===== config.mk =====
export PLATFORM = ihp-sg13g2
export DESIGN_NAME = rsa_uart_wrapper_flat
export DESIGN_NICKNAME = d
export VERILOG_FILES = /design/src/rtl/rsa_uart_if.sv /design/src/rtl/rsa_uart_wrapper.sv /design/src/flat_wrapper.sv
export SDC_FILE = /design/constraint.sdc
export NUM_CORES = 1
export LEC_CHECK = 0
export ABC_CLOCK_PERIOD_IN_PS = 3000
export BUFFER_PORTS_ARGS = -buffer_cell sg13g2_buf_2
export CORE_UTILIZATION = 55
export CTS_BUF_LIST = sg13g2_buf_4
export CTS_CLUSTER_DIAMETER = 100
export DETAILED_ROUTE_END_ITERATION = 10
export HOLD_SLACK_MARGIN = 0.02
export MAX_ROUTING_LAYER = Metal4
export PLACE_DENSITY = 0.92
export REMOVE_ABC_BUFFERS = 1
export SLEW_MARGIN = 20
export SYNTH_ARGS = -nofsm -noshare
export SYNTH_HDL_FRONTEND = slang
export SYNTH_SLANG_ARGS = --single-unit
export TNS_END_PERCENT = 20

===== constraint.sdc =====
create_clock -name i_clk -period 3 [get_ports i_clk]
set_input_delay 0.45 -clock i_clk [delete_from_list [all_inputs] [get_ports i_clk]]
set_output_delay 0.45 -clock i_clk [all_outputs]
set_load 0.01 [all_outputs]

===== src/rtl/rsa_uart_if.sv =====
`timescale 1ns/1ps
// Avalon-MM link between the RSA wrapper (master side) and the RS232 UART controller (slave side).
interface rsa_uart_if;
    logic [4:0]  avm_address;
    logic        avm_read;
    logic [31:0] avm_readdata;
    logic        avm_write;
    logic [31:0] avm_writedata;
    logic        avm_waitrequest;

    modport master (output avm_address, avm_read, avm_write, avm_writedata,
                    input  avm_readdata, avm_waitrequest);
    modport slave  (input  avm_address, avm_read, avm_write, avm_writedata,
                    output avm_readdata, avm_waitrequest);
endinterface


===== src/rtl/rsa_uart_wrapper.sv =====
`timescale 1ns/1ps
// Avalon-MM master that pulls N, d and ciphertext blocks from the UART, runs the
// RSA-256 core on each block and streams the 31 low-order plaintext bytes back out.
module rsa_uart_wrapper #(
    parameter logic [4:0] RX_BASE     = 5'd0,
    parameter logic [4:0] TX_BASE     = 5'd1,
    parameter logic [4:0] STATUS_BASE = 5'd2,
    parameter int         RX_OK_BIT   = 7,
    parameter int         TX_OK_BIT   = 6
) (
    input  logic          i_clk,
    input  logic          i_rst_n,
    rsa_uart_if.master    bus,
    output logic          o_core_start,
    output logic [255:0]  o_core_a,
    output logic [255:0]  o_core_d,
    output logic [255:0]  o_core_n,
    input  logic [255:0]  i_core_a_pow_d,
    input  logic          i_core_finished,
    output logic          o_key_loaded
);

    typedef enum logic [2:0] {S_QUERY_RX, S_READ, S_START, S_WAIT, S_QUERY_TX, S_SEND} state_t;
    typedef enum logic [1:0] {GET_N, GET_D, GET_A} phase_t;

    state_t         r_state, w_state;
    state_t         r_ret, w_ret;
    phase_t         r_phase, w_phase;
    logic [4:0]     r_cnt, w_cnt;
    logic [255:0]   r_n, w_n, r_d, w_d, r_a, w_a;
    logic [247:0]   r_tx, w_tx;
    logic           r_read, w_read, r_write, w_write;
    logic [4:0]     r_addr, w_addr;
    logic           r_start, w_start;
    logic           r_key_loaded, w_key_loaded;
    logic [7:0]     w_byte;
    logic           w_unused;

    assign w_byte   = bus.avm_readdata[7:0];
    assign w_unused = &{1'b0, bus.avm_readdata[31:8], i_core_a_pow_d[255:248]};

    assign bus.avm_address   = r_addr;
    assign bus.avm_read      = r_read;
    assign bus.avm_write     = r_write;
    assign bus.avm_writedata = {24'h00_0000, r_tx[247:240]};
    assign o_core_start      = r_start;
    assign o_core_a          = r_a;
    assign o_core_d          = r_d;
    assign o_core_n          = r_n;
    assign o_key_loaded      = r_key_loaded;

    // State register and all registered outputs.
    always_ff @(posedge i_clk or negedge i_rst_n) begin
        if (!i_rst_n) begin
            r_state      <= S_QUERY_RX;
            r_ret        <= S_QUERY_RX;
            r_phase      <= GET_N;
            r_cnt        <= 5'd0;
            r_n          <= 256'd0;
            r_d          <= 256'd0;
            r_a          <= 256'd0;
            r_tx         <= 248'd0;
            r_read       <= 1'b0;
            r_write      <= 1'b0;
            r_addr       <= STATUS_BASE;
            r_start      <= 1'b0;
            r_key_loaded <= 1'b0;
        end else begin
            r_state      <= w_state;
            r_ret        <= w_ret;
            r_phase      <= w_phase;
            r_cnt        <= w_cnt;
            r_n          <= w_n;
            r_d          <= w_d;
            r_a          <= w_a;
            r_tx         <= w_tx;
            r_read       <= w_read;
            r_write      <= w_write;
            r_addr       <= w_addr;
            r_start      <= w_start;
            r_key_loaded <= w_key_loaded;
        end
    end

    // Next-state and next-output decode.
    always_comb begin
        w_state      = r_state;
        w_ret        = r_ret;
        w_phase      = r_phase;
        w_cnt        = r_cnt;
        w_n          = r_n;
        w_d          = r_d;
        w_a          = r_a;
        w_tx         = r_tx;
        w_read       = r_read;
        w_write      = r_write;
        w_addr       = r_addr;
        w_start      = 1'b0;
        w_key_loaded = r_key_loaded;
        case (r_state)
            S_QUERY_RX, S_READ, S_QUERY_TX, S_SEND: begin
                // With no request pending this is the idle cycle after a transfer:
                // move to the state chosen at completion and raise its request.
                if (!(r_read || r_write)) begin
                    w_state = r_ret;
                    case (r_ret)
                        S_READ:  begin w_read  = 1'b1; w_addr = RX_BASE;     end
                        S_SEND:  begin w_write = 1'b1; w_addr = TX_BASE;     end
                        default: begin w_read  = 1'b1; w_addr = STATUS_BASE; end
                    endcase
                end else if (bus.avm_waitrequest) begin
                    w_state = r_state;
                end else begin
                    w_read  = 1'b0;
                    w_write = 1'b0;
                    case (r_state)
                        S_QUERY_RX: w_ret = bus.avm_readdata[RX_OK_BIT] ? S_READ : S_QUERY_RX;
                        S_QUERY_TX: w_ret = bus.avm_readdata[TX_OK_BIT] ? S_SEND : S_QUERY_TX;
                        S_READ: begin
                            case (r_phase)
                                GET_N:   w_n = {r_n[247:0], w_byte};
                                GET_D:   w_d = {r_d[247:0], w_byte};
                                default: w_a = {r_a[247:0], w_byte};
                            endcase
                            if (r_cnt == 5'd31) begin
                                w_cnt = 5'd0;
                                case (r_phase)
                                    GET_N:   begin w_phase = GET_D; w_ret = S_QUERY_RX; end
                                    GET_D:   begin w_phase = GET_A; w_ret = S_QUERY_RX; w_key_loaded = 1'b1; end
                                    default: begin w_phase = GET_A; w_state = S_START; w_start = 1'b1; end
                                endcase
                            end else begin
                                w_cnt = r_cnt + 5'd1;
                                w_ret = S_QUERY_RX;
                            end
                        end
                        S_SEND: begin
                            w_tx = {r_tx[239:0], 8'h00};
                            if (r_cnt == 5'd30) begin
                                w_cnt = 5'd0;
                                w_ret = S_QUERY_RX;
                            end else begin
                                w_cnt = r_cnt + 5'd1;
                                w_ret = S_QUERY_TX;
                            end
                        end
                        default: w_ret = S_QUERY_RX;
                    endcase
                end
            end
            S_START: w_state = S_WAIT;
            S_WAIT: begin
                if (i_core_finished) begin
                    w_tx    = i_core_a_pow_d[247:0];
                    w_cnt   = 5'd0;
                    w_state = S_QUERY_TX;
                    w_read  = 1'b1;
                    w_addr  = STATUS_BASE;
                end else begin
                    w_state = S_WAIT;
                end
            end
            default: w_state = S_QUERY_RX;
        endcase
    end

endmodule

===== src/flat_wrapper.sv =====
// flat-port wrapper written by rule: the top's interface ports become plain ports
module rsa_uart_wrapper_flat 
#(
    parameter logic [4:0] RX_BASE     = 5'd0,
    parameter logic [4:0] TX_BASE     = 5'd1,
    parameter logic [4:0] STATUS_BASE = 5'd2,
    parameter int         RX_OK_BIT   = 7,
    parameter int         TX_OK_BIT   = 6
)
  (i_clk, i_rst_n, o_core_start, o_core_a, o_core_d, o_core_n, i_core_a_pow_d, i_core_finished, o_key_loaded, bus_avm_address, bus_avm_read, bus_avm_write, bus_avm_writedata, bus_avm_readdata, bus_avm_waitrequest);
  rsa_uart_if bus_i ();
  input  logic i_clk;
  input  logic i_rst_n;
  output logic o_core_start;
  output logic [255:0] o_core_a;
  output logic [255:0] o_core_d;
  output logic [255:0] o_core_n;
  input  logic [255:0] i_core_a_pow_d;
  input  logic i_core_finished;
  output logic o_key_loaded;
  output wire logic [$bits(bus_i.avm_address)-1:0] bus_avm_address;
  output wire logic [$bits(bus_i.avm_read)-1:0] bus_avm_read;
  output wire logic [$bits(bus_i.avm_write)-1:0] bus_avm_write;
  output wire logic [$bits(bus_i.avm_writedata)-1:0] bus_avm_writedata;
  input wire logic [$bits(bus_i.avm_readdata)-1:0] bus_avm_readdata;
  input wire logic [$bits(bus_i.avm_waitrequest)-1:0] bus_avm_waitrequest;
  assign bus_avm_address = bus_i.avm_address;
  assign bus_avm_read = bus_i.avm_read;
  assign bus_avm_write = bus_i.avm_write;
  assign bus_avm_writedata = bus_i.avm_writedata;
  assign bus_i.avm_readdata = bus_avm_readdata;
  assign bus_i.avm_waitrequest = bus_avm_waitrequest;
  rsa_uart_wrapper #(.RX_BASE(RX_BASE), .TX_BASE(TX_BASE), .STATUS_BASE(STATUS_BASE), .RX_OK_BIT(RX_OK_BIT), .TX_OK_BIT(TX_OK_BIT)) u_core (.i_clk(i_clk), .i_rst_n(i_rst_n), .bus(bus_i), .o_core_start(o_core_start), .o_core_a(o_core_a), .o_core_d(o_core_d), .o_core_n(o_core_n), .i_core_a_pow_d(i_core_a_pow_d), .i_core_finished(i_core_finished), .o_key_loaded(o_key_loaded));
endmodule

* Word-level counts from Yosys, hierarchy flattened
Index checks and enable logic that the tools add are counted.
Widths: inputs -> output; s select.
** Cells by class
- $add $sub $neg :: 1
- Eq/ne operators :: 23
- Muxes and demuxes :: 43
- Bitwise operators :: 2
- Reductions and logical operators :: 19
** Operators with widths (number)
- $mux 248 :: 4
- $pmux 248 s2 :: 1
- $mux 5 :: 7
- $pmux 5 s2 :: 3
- $reduce_and 5->1 :: 6
- $mux 3 :: 9
- $ne 3x3->1 const B :: 5
- $mux 1 :: 14
- $pmux 3 s4 :: 1
- $reduce_and 4->1 :: 3
- $eq 5x5->1 const B :: 2
- $eq 3x3->1 const B :: 3
- $pmux 3 s3 :: 1
- $ne 2x2->1 const B :: 4
- $eq 3x1->1 const B :: 2
- $eq 3x2->1 const B :: 2
- $reduce_and 3->1 :: 2
- $reduce_and 6->1 :: 1
- $add 5x1->5 const B :: 1
- $ne 2x1->1 const B :: 2
- $pmux 2 s2 :: 1
- $reduce_bool 2->1 :: 2
- $reduce_or 4->1 :: 1
- $logic_not 3->1 :: 1
- other kinds (9) :: 10
** Storage, ports and cells
- Bits in registers :: 1038
- Bits of input ports :: 292
- Output and inout port bits :: 809
- Word-level logic and storage cells :: 101

* Longest topological paths before layout
Gate-level depths: netlist of the first run.
- Word-level depth :: 8
- Mapped depth :: 9
- Mapped depth without buffers :: 4

* Worst setup path before layout of the first run
Ideal clock, no wire load.
- Path kind :: in2reg
- From :: input bus_avm_waitrequest
- To :: register u_core.r_n[100], in the netlist u_core.o_core_n[100]
- Setup time :: 122 ps
- Arrival time :: 1370 ps
- Data required time :: 2878 ps
- Path slack :: 1508 ps
- Stages on the path :: 8
- Buffers on the path :: 5
- Cells stage by stage :: buf_2 nor4_2 buf_8 and3_2 buf_8 buf_16 buf_8 mux2_1
** On the way
- Longest elaborated chain between the ends :: 2
** RTL lines
- start, declared :: line flat_wrapper.sv:26 : input wire logic [$bits(bus_i.avm_waitrequest)-1:0] bus_avm_waitrequest;
- $not 1->1 (no source line)
- $reduce_and 5->1 (no source line)
- end signal, assigned :: line rsa_uart_wrapper.sv:73 : r_n <= w_n;
- end, declared :: line rsa_uart_wrapper.sv:30 : logic [255:0] r_n, w_n, r_d, w_d, r_a, w_a;
No other way between the ends.
A chain may end at the register's enable or synchronous reset.

* Final worst setup path of the first run
- From :: register u_core.r_state[0]
- To :: register u_core.r_n[49], in the netlist u_core.o_core_n[49]
** On the way
- Longest elaborated chain between the ends :: 3
- Elaborated cells on any way between the ends :: 6
- Classes of those cells :: eq/ne (3); reduce/logical (3)
** RTL lines
- start, declared :: line rsa_uart_wrapper.sv:26 : state_t r_state, w_state;
- start signal, assigned :: line rsa_uart_wrapper.sv:69 : r_state <= w_state;
- $eq 3x1->1, or another cell as far along :: line rsa_uart_wrapper.sv:100, rsa_uart_wrapper.sv:116
- $reduce_or 4->1 :: line rsa_uart_wrapper.sv:100 : case (r_state)
- $reduce_and 5->1 (no source line) *
Mark *: on every way between the ends. The rest lies on a longest branch, timed or not.

==> impl_metrics.csv, run 1 <==
group,metric,value,unit
detailed_routing,first_pass_iters,4,
logic_synthesis,synthTopCellsByArea,"dfrbpq_1, mux2_1, buf_8",
cts,cts_max_level,5,
critical_path,critical_path_class,"register to register",
critical_path,cp_cell_sequence,"nand2b_2 > nor4_2 > and3_2 > buf_1 > buf_1 > buf_1 > mux2_1",
cts,numCtsBuffers,181,
layout,nFillCells,5898,
critical_path,required,3.46,ns
critical_path,endpoint_kind,"register",
logic_synthesis,yosysUniqueCellTypes,31,
detailed_routing,wl_metal4,5610,um
global_route,antenna_found_initial,2,
layout,fin_util,0.640,
sta,period_share,0.658,
logic_synthesis,syn_area,78100,sq um
critical_path,start_kind,"register",
detailed_routing,dr.max_layer_used,"Metal4",
global_route,grt_pass1_vias,28100,
layout,multi_input_area,23700,sq um
cts,cts_tree,"done",
logic_synthesis,synth_top_area_frac,0.649,
detailed_routing,drc_errors,0,
floorplan,num_rows,99,
power,ir_drop,5.03,mV
detailed_routing,drt-metal2-wl,92600,um
power,pwr_density_cell,311,nW/um^2
detailed_routing,dr_wl_metal3,73400,um
placement,io_buffers,1041,
logic_synthesis,ys_ff_latch,1034,
sta,fin_skew,0.0414,ns
min_path,hold_path_class,"input pin to register",
cts,clockBufferDepth,4,
floorplan,chipWidth,412,um
detailed_routing,vias,26700,
layout,final-seq-area,50700,sq um
cts,clk_transition_reported_paths,0.05,ns
sta,slew_viol_final,0,
cts,clock-sinks,1034,
critical_path,worstPathArrival,2.44,ns
detailed_routing,first_iter_violations,1622,
logic_synthesis,yosysSeqAreaShare,0.649,
logic_synthesis,synthTopCellsByCount,"mux2_1, dfrbpq_1, buf_8, buf_1, buf_2",
floorplan,initial_core_util,0.555,
detailed_routing,final_antenna_net_count,0,
layout,nets,4350,
detailed_routing,vias_per_cell,6.57,
floorplan,die_y,412,um
logic_synthesis,yosys.cell_count.top_type,"mux2_1",
floorplan,n_tap_cell,0,
cts,post_cts_resized,0,
logic_synthesis,synthFlopType,"dfrbpq_1",
global_route,grt_max_degree,17,
logic_synthesis,syn_avg_cell_area,30.1,sq um
sta,timing.final.hold_violations,0,
placement,globalplace.congestion,0.852,
global_route,grt_overflow_total,0,
layout,design_area,90100,sq um
floorplan,core_area,141000,sq um
logic_synthesis,netlist.top_cell.by_area,"dfrbpq_1",
logic_synthesis,netlist_instances,2592,
sta,rsz0062_at_grt,"no",
global_route,grt_pass1_wl,245000,um
detailed_routing,route.final.wire_length,172000,um
floorplan,io_pins,1101,
sta,tightestPinTransition,0.557,ns
critical_path,crit_slowest_cell,"and3_2",
job,maxCapViolations,0,
placement,placed_area,87100,sq um
logic_synthesis,yosys_warnings,1,
layout,area_growth,15.4,%
cts,clk_latency,0.61,ns
critical_path,cpPeakStageDelay,0.31,ns
sta,finalCriticalPeriod,1.97,ns
global_route,track_usage,0.173,
layout,drive_gt1_frac,0.312,
run_status,status,"complete, but fails checks",
sta,fmax,507,MHz
critical_path,path_max_fanout,8,
power,leakage,3900,nW
sta,maxSlewHeadroom,0.778,
detailed_routing,wire_per_inst,42.2,um
sta,drv_fanout,1,
critical_path,cp_common_cell,"buf_1",
cts,root_buffer,"buf_4",
sta,setup_violations,0,
run_status,violations,"fanout limit",
floorplan,die-area,170000,sq um
sta,hold_ws,0.119,ns
placement,dpl.hpwl,138000,um
-- cell usage in the layout (no fill, tap or decap) --
cell           Yosys  final
mux2_1          1256   1256
buf_2             39   1066
dfrbpq_1        1034   1034
buf_1             46    366
buf_4             25    186
tielo              1     27
nand3_1           19     19
dlygate4sd3_1      0     16
inv_1              9     11
and2_1            11     11
nand4_1           11     11
o21ai_1            8      8
nand2_1            6      6
buf_8             62      6
nor3_1             5      5
nor2_1             5      5
nor2b_1            5      5
a21oi_1            4      4
or2_1              3      3
nand2b_1           3      3
antennanp          0      2
nor2_2             2      2
nand3b_1           2      2
a21o_1             2      2
inv_8              0      2
inv_4              0      2
nand2b_2           1      1
nor4_2             1      1
nand2_2            1      1
a21oi_2            1      1
and3_2             1      1
or4_1              1      1
or3_1              1      1
a22oi_1            1      1
-- kinds of logic after synthesis --
logic type	share of synthesized area
DFF	0.649
and+or+nand+nor	0.00962
buffers and inverters	0.0479
AOI/OAI and AO/OA	0.00204
other	0.0000929
muxes	0.292
-- worst max-delay path, delay by kind of cell (launching register included) --
family	cells	cell delay, ns
buffers and inverters	3	0.71
DFF	1	0.26
muxes	1	0.21
and+or+nand+nor	3	0.68
-- stage by stage --
stage,total power (W),TNS [ns],worst slack (ns),instances
floorplan,0.0235,-3560.28,-6.57,2420
global placement,0.0227,0,0.881,3859
detailed placement,0.0228,0,0.824,3859
CTS,0.0279,0,1.01,4050
global route,0.0287,0,0.880,4068
finish,0.0280,0,1.03,4068
-- layout make-up --
type | instances | area share
inverters | 9 | 0.000544
clock inverters | 6 | 0.000765
tie cells | 27 | 0.00217
repair buffers | 1455 | 0.141
diodes | 2 | 0.000121
clock buffers | 185 | 0.0298
multi-input cells | 1350 | 0.263
flip-flops and latches | 1034 | 0.562
-- report_power, final --
group          switching, W  internal [W]  total (W)
Sequential         0.000352        0.0195     0.0198
Combinational       0.00124       0.00152    0.00276
Clock               0.00308       0.00230    0.00539
Total               0.00467        0.0233     0.0280
-- registers in the layout, summed over array words and instances (netlist names) --
name                    cells
u_core.bus.avm_read         1
u_core.bus.avm_write        1
u_core.r_phase              2
u_core.r_state              3
u_core.o_core_d           256
u_core.r_tx               248
u_core.o_core_n           256
u_core.o_key_loaded         1
u_core.o_core_start         1
u_core.r_cnt                5
u_core.bus.avm_address      2
u_core.o_core_a           256
u_core.r_ret                2
-- routing by layer --
layer,global-route usage,vias to the layer above
Metal3,0.193,664
Metal2,0.317,13000
Metal4,0.00374,0
Metal1,-,13000
Metal5,-,-
-- repair_timing --
| action | in CTS | in global routing |
|---|---|---|
| hold buffers | 0 | 16 |
| endpoints found under the hold margin | 0 | 25 |
| setup buffers | 0 | 0 |
-- worst paths after layout --
| kind | start | endpoint | slack, ns | depth (start not counted) |
|---|---|---|---|---|
| max in group asynchronous | i_rst_n | u_core.o_core_a[204]$_DFFE_PN0P_ | 1.85 | 6 |
| worst max-delay path | u_core.r_state[0]$_DFFE_PN0P_ | u_core.o_core_n[49]$_DFFE_PN0P_ | 1.03 | 7 |
| min in group asynchronous | i_rst_n | u_core.r_tx[18]$_DFFE_PN0P_ | 0.27 | 3 |
| worst max register to register | u_core.r_state[0]$_DFFE_PN0P_ | u_core.o_core_n[49]$_DFFE_PN0P_ | 1.03 | 7 |
| worst min-delay path | i_core_a_pow_d[113] | u_core.r_tx[113]$_DFFE_PN0P_ | 0.12 | 3 |
| worst min register to register | u_core.o_key_loaded$_DFFE_PN0P_ | u_core.o_key_loaded$_DFFE_PN0P_ | 0.30 | 1 |
Note: power is estimated with default switching activity, not from simulation.
==> run 2, diff against run 1 <==
--- a/config.mk
+++ b/config.mk
@@ -5,15 +5,15 @@
 export SDC_FILE = /design/constraint.sdc
 export NUM_CORES = 1
 export LEC_CHECK = 0
-export ABC_CLOCK_PERIOD_IN_PS = 3000
+export ABC_CLOCK_PERIOD_IN_PS = 1780
 export BUFFER_PORTS_ARGS = -buffer_cell sg13g2_buf_2
-export CORE_UTILIZATION = 55
+export CORE_UTILIZATION = 50
 export CTS_BUF_LIST = sg13g2_buf_4
 export CTS_CLUSTER_DIAMETER = 100
 export DETAILED_ROUTE_END_ITERATION = 10
 export HOLD_SLACK_MARGIN = 0.02
 export MAX_ROUTING_LAYER = Metal4
-export PLACE_DENSITY = 0.92
+export PLACE_DENSITY = 0.88
 export REMOVE_ABC_BUFFERS = 1
 export SLEW_MARGIN = 20
 export SYNTH_ARGS = -nofsm -noshare
==> constraint.sdc (replaced) <==
create_clock -name i_clk -period 1.78 [get_ports i_clk]
set_input_delay 0.267 -clock i_clk [delete_from_list [all_inputs] [get_ports i_clk]]
set_output_delay 0.267 -clock i_clk [all_outputs]
set_load 0.01 [all_outputs]
==> run 2 against run 1 <==
Effect of this change: the flow still finishes with violations (fanout limit); count of clock-buffer cells in the layout unchanged; core utilization decreased by 2.4 points; via count increased by 11%; final cell count increased by 8.4%; power increased by 73%; critical endpoint is now u_core.r_tx[127]$_DFFE_PN0P_.
==> impl_metrics.csv, run 2 (synthesized netlist as in run 1, its figures left out) <==
group,metric,value,unit
layout,final-seq-area,50700,sq um
floorplan,die_y,430,um
run_status,status,"complete, but fails checks",
critical_path,critical_path_class,"register to register",
floorplan,n_tap_cell,0,
cts,clock-sinks,1034,
detailed_routing,vias_per_cell,6.72,
layout,design_area,95600,sq um
sta,slew_viol_final,0,
detailed_routing,first_iter_violations,2466,
cts,clockBufferDepth,4,
critical_path,endpoint_kind,"register",
global_route,track_usage,0.183,
sta,setup_violations,0,
layout,fin_util,0.616,
placement,globalplace.congestion,0.817,
detailed_routing,route.final.wire_length,201000,um
floorplan,initial_core_util,0.504,
sta,fmax,585,MHz
detailed_routing,first_pass_iters,5,
critical_path,start_kind,"register",
cts,cts_max_level,5,
sta,fin_skew,0.0684,ns
sta,timing.final.hold_violations,0,
global_route,grt_max_degree,17,
sta,period_share,0.961,
critical_path,worstPathArrival,2.21,ns
detailed_routing,final_antenna_net_count,0,
min_path,hold_path_class,"input pin to asynchronous set/reset pin",
job,maxCapViolations,0,
placement,placed_area,88500,sq um
layout,drive_gt1_frac,0.315,
global_route,antenna_found_initial,3,
critical_path,required,2.28,ns
global_route,grt_pass1_wl,277000,um
sta,maxSlewHeadroom,0.852,
placement,place_inst,3954,
cts,clk_transition_reported_paths,0.06,ns
cts,numCtsBuffers,181,
cts,root_buffer,"buf_4",
placement,io_buffers,1041,
cts,clk_latency,0.65,ns
sta,hold_ws,0.214,ns
layout,stdcell_count,4410,
layout,nets,4690,
detailed_routing,drc_errors,0,
layout,nFillCells,6625,
sta,tns,0,ns
global_route,grt_overflow_total,0,
floorplan,num_rows,104,
sta,drv_fanout,1,
floorplan,core_area,155000,sq um
detailed_routing,vias,29600,
cts,cts_tree,"done",
layout,multi_input_area,23700,sq um
placement,dpl.hpwl,140000,um
floorplan,io_pins,1101,
layout,final_common_cell,"mux2_1",
power,pwr_density_cell,507,nW/um^2
global_route,grt_pass1_vias,30500,
critical_path,path_max_fanout,8,
detailed_routing,wire_per_inst,45.6,um
floorplan,die-area,185000,sq um
run_status,violations,"fanout limit",
floorplan,chipWidth,430,um
sta,finalCriticalPeriod,1.71,ns
power,ir_drop,4.32,mV
power,leakage,4580,nW
sta,tightestPinTransition,0.370,ns
layout,layout_common_cells,"mux2_1, buf_2, dfrbpq_1, buf_1, dlygate4sd3_1",
layout,area_growth,22.4,%
[run 2: final cells by class]
cell class,instances,share of cell area
inverter,9,0.000513
clock inverter,6,0.000702
tie,27,0.00205
antenna,4,0.000228
timing repair buffer,1795,0.190
clock buffer,185,0.0281
sequential,1034,0.530
multi-input combinational,1350,0.248
[run 2: stage by stage]
step	setup slack [ns]	power, W
6_report	0.0692	0.0484
5_1_grt	-0.00744	0.0495
4_1_cts	0.00904	0.0478
3_5_place_dp	-0.0704	0.0388
3_3_place_gp	0.0104	0.0387
2_1_floorplan	-7.67	0.0382
[run 2: routing by layer]
metal | track usage | routed length, um | up-vias | share of wire
Metal3 | 0.195 | 82200 | 1257 | 0.41
Metal4 | 0.0123 | 12100 | 0 | 0.060
Metal2 | 0.340 | 107000 | 14700 | 0.53
Metal1 | - | - | 13700 | -
Metal5 | - | 0 | - | 0
[run 2: what timing repair did]
action | CTS | global route
gates resized for setup | 0 | 4
hold buffers | 259 | 0
setup buffers | 1 | 1
endpoints found under the hold margin | 282 | 0
setup endpoints to repair | 9 | 28
pin swaps | 1 | 0
[run 2: critical path: stages (launching register included)]
cell,delay (ns)
dfrbpq_1,0.26
buf_1,0.15
nand3b_1,0.07
buf_4,0.11
buf_8,0.09
buf_4,0.10
buf_1,0.23
buf_1,0.26
mux2_1,0.23
mux2_1,0.13
[run 2: final timing paths]
path / from / endpoint / slack, ns / depth (start not counted)
min in group i_clk: bus_avm_readdata[3] / u_core.o_core_n[3]$_DFFE_PN0P_ / 0.24 / 3
worst min-delay path: i_rst_n / u_core.o_core_n[223]$_DFFE_PN0P_ / 0.21 / 2
max in group asynchronous: i_rst_n / u_core.o_core_d[207]$_DFFE_PN0P_ / 0.72 / 6
worst max register to register: u_core.r_state[1]$_DFFE_PN0P_ / u_core.r_tx[127]$_DFFE_PN0P_ / 0.07 / 9
worst min register to register: u_core.o_key_loaded$_DFFE_PN0P_ / u_core.o_key_loaded$_DFFE_PN0P_ / 0.29 / 1
worst max-delay path: u_core.r_state[1]$_DFFE_PN0P_ / u_core.r_tx[127]$_DFFE_PN0P_ / 0.07 / 9
[run 2: power breakdown]
group | switching (W) | internal (W)
clock network | 0.00557 | 0.00389
registers | 0.000645 | 0.0328
logic | 0.00239 | 0.00310
total | 0.00860 | 0.0398
==> run 3, diff against run 2 <==
--- a/config.mk
+++ b/config.mk
@@ -14,7 +14,9 @@
 export HOLD_SLACK_MARGIN = 0.02
 export MAX_ROUTING_LAYER = Metal4
 export PLACE_DENSITY = 0.88
+export RECOVER_POWER = 25
 export REMOVE_ABC_BUFFERS = 1
+export SETUP_SLACK_MARGIN = 0.4
 export SLEW_MARGIN = 20
 export SYNTH_ARGS = -nofsm -noshare
 export SYNTH_HDL_FRONTEND = slang
==> run 3 against run 2 <==
Effect of this change: the flow still finishes with violations (fanout limit); combinational power is 5.6% higher; register-to-register slack better by 0.30 ns; routed wire length is 3.4% higher; sequential share of layout area is 0.69 points lower; count of clock-buffer cells in the layout stayed put; final area is 1.4% higher; flip-flop and latch count stayed put; critical path type is now input pin to asynchronous set/reset pin; largest power group unchanged; clock power hardly changed; critical path depth is 3 lower; clock skew is 0.020 ns higher; final cell count is 0.63% higher; via count is 3.5% higher.
==> impl_metrics.csv, run 3 (synthesized netlist as in run 1, its figures left out) <==
group,metric,value,unit
run_status,status,"complete, but fails checks",
run_status,violations,"fanout limit",
sta,fmax,612,MHz
layout,layout_common_cells,"mux2_1, buf_2, dfrbpq_1, buf_1, buf_4",
global_route,grt_pass1_vias,30800,
min_path,hold_path_class,"input pin to register",
global_route,grt_max_degree,17,
detailed_routing,vias_per_cell,6.92,
cts,cts_tree,"done",
sta,maxSlewHeadroom,0.811,
detailed_routing,dr.max_layer_used,"Metal4",
critical_path,start_kind,"input pin",
detailed_routing,vias,30700,
layout,final_common_cell,"mux2_1",
min_path,whs_endpoint,"u_core.o_core_n[2]$_DFFE_PN0P_",
detailed_routing,wire_per_inst,46.8,um
detailed_routing,wl_metal4,13600,um
floorplan,n_tap_cell,0,
detailed_routing,drt-metal2-wl,110000,um
critical_path,cp-startpoint,"i_rst_n",
placement,globalplace.congestion,0.817,
layout,area_growth,24.0,%
detailed_routing,final_antenna_net_count,0,
critical_path,cpPeakStageDelay,0.52,ns
critical_path,required,2.22,ns
critical_path,cp_cell_sequence,"buf_1 > dlygate4sd3_1 > buf_1 > buf_1 > buf_1 > buf_1",
critical_path,rrSetupSlack,0.37,ns
floorplan,io_pins,1101,
critical_path,endpoint_kind,"asynchronous set/reset pin",
layout,nets,4720,
min_path,worstHoldPathCells,3,
floorplan,core_area,155000,sq um
floorplan,num_rows,104,
critical_path,crit_slowest_cell,"dlygate4sd3_1",
floorplan,initial_core_util,0.504,
detailed_routing,dr_wl_metal3,84400,um
detailed_routing,first_pass_iters,5,
sta,period_share,0.918,
floorplan,die_y,430,um
layout,nFillCells,6497,
placement,io_buffers,1041,
critical_path,cp_common_cell,"buf_1",
critical_path,ff2ff_path_depth,8,
layout,final-seq-area,50700,sq um
global_route,track_usage,0.185,
critical_path,path_max_fanout,8,
floorplan,die-area,185000,sq um
detailed_routing,drc_errors,0,
detailed_routing,first_iter_violations,2379,
cts,numCtsBuffers,181,
placement,place_inst,3954,
sta,slew_viol_final,0,
critical_path,critical_path_class,"input pin to asynchronous set/reset pin",
job,maxCapViolations,0,
placement,dpl.hpwl,140000,um
global_route,grt_pass1_wl,281000,um
power,ir_drop,5.12,mV
sta,fin_skew,0.0887,ns
cts,clock-sinks,1034,
global_route,grt_overflow_total,0,
cts,clk_transition_reported_paths,0.06,ns
power,total_power,0.0487,W
power,pwr_density_cell,503,nW/um^2
floorplan,chipWidth,430,um
sta,rsz0062_at_grt,"yes",
sta,setup_violations,0,
cts,cts_max_level,5,
layout,multi_input_area,23700,sq um
critical_path,worstPathArrival,2.07,ns
critical_path,r2r_end,"u_core.r_tx[103]$_DFFE_PN0P_",
detailed_routing,route.final.wire_length,208000,um
cts,root_buffer,"buf_4",
min_path,hold_path.startpoint,"bus_avm_readdata[2]",
critical_path,r2r_start,"u_core.r_state[2]$_DFFE_PN0P_",
power,leakage,4540,nW
sta,timing.final.hold_violations,0,
sta,finalCriticalPeriod,1.63,ns
layout,drive_gt1_frac,0.327,
global_route,antenna_found_initial,2,
cts,clk_latency,0.68,ns
layout,stdcell_count,4438,
cts,clockBufferDepth,4,
sta,tightestPinTransition,0.473,ns
sta,drv_fanout,1,
-- run 3: cell count changes in the layout (fill, tap and decap cells not counted), sizes merged --
cell | before | now
antennanp | 4 | 2
dlygate4sd3 | 259 | 260
buf | 1721 | 1750
-- run 3: what timing repair did --
action,4_1_cts,5_1_grt
hold buffers,259,0
resized for setup,100,147
setup buffers,12,20
endpoints found under the setup margin,988,1056
hold endpoints to repair,280,0
pin swaps,5,5
-- run 3: power by group --
group | switching (W) | internal (W)
Sequential | 0.000650 | 0.0328
Clock | 0.00554 | 0.00389
Combinational | 0.00251 | 0.00328
-- run 3: worst max path at each step --
stage                                       end  slack (ns)
4_1_cts         u_core.o_core_a[13]$_DFFE_PN0P_        0.33
6_report       u_core.o_core_d[231]$_DFFE_PN0P_        0.15
3_3_place_gp    u_core.o_core_d[40]$_DFFE_PN0P_        0.01
3_5_place_dp    u_core.o_core_d[40]$_DFFE_PN0P_       -0.07
5_1_grt        u_core.o_core_d[231]$_DFFE_PN0P_        0.14
2_1_floorplan   u_core.bus.avm_read$_DFFE_PN0P_       -7.67
-- run 3: layout make-up --
type                    instances  area share
flip-flops and latches       1034       0.523
multi-input cells            1350       0.245
repair buffers               1825       0.201
clock buffers                 185      0.0277
tie cells                      27     0.00202
clock inverters                 6    0.000693
inverters                       9    0.000506
diodes                          2    0.000112
-- run 3: per-layer routing --
layer,track usage,up-vias
Metal1,-,13800
Metal5,-,-
Metal4,0.00768,0
Metal3,0.197,1596
Metal2,0.346,15300
-- run 3: worst max-delay path, delay by kind of cell --
kind,cells,cell delay [ns]
buf+inv,6,1.78
-- run 3: through the flow --
step | area [sq um] | hold WS (ns) | setup TNS (ns) | utilization | setup WS, ns
2_1_floorplan | 74600 | 0.286 | -4703.93 | - | -7.67
3_3_place_gp | 88500 | 0.276 | 0 | 0.570 | 0.0104
3_5_place_dp | 88500 | 0.275 | -1.86 | 0.571 | -0.0704
4_1_cts | 96000 | 0.163 | 0 | 0.619 | 0.325
5_1_grt | 96900 | 0.0978 | 0 | 0.625 | 0.142
6_report | 96900 | 0.249 | 0 | 0.625 | 0.146
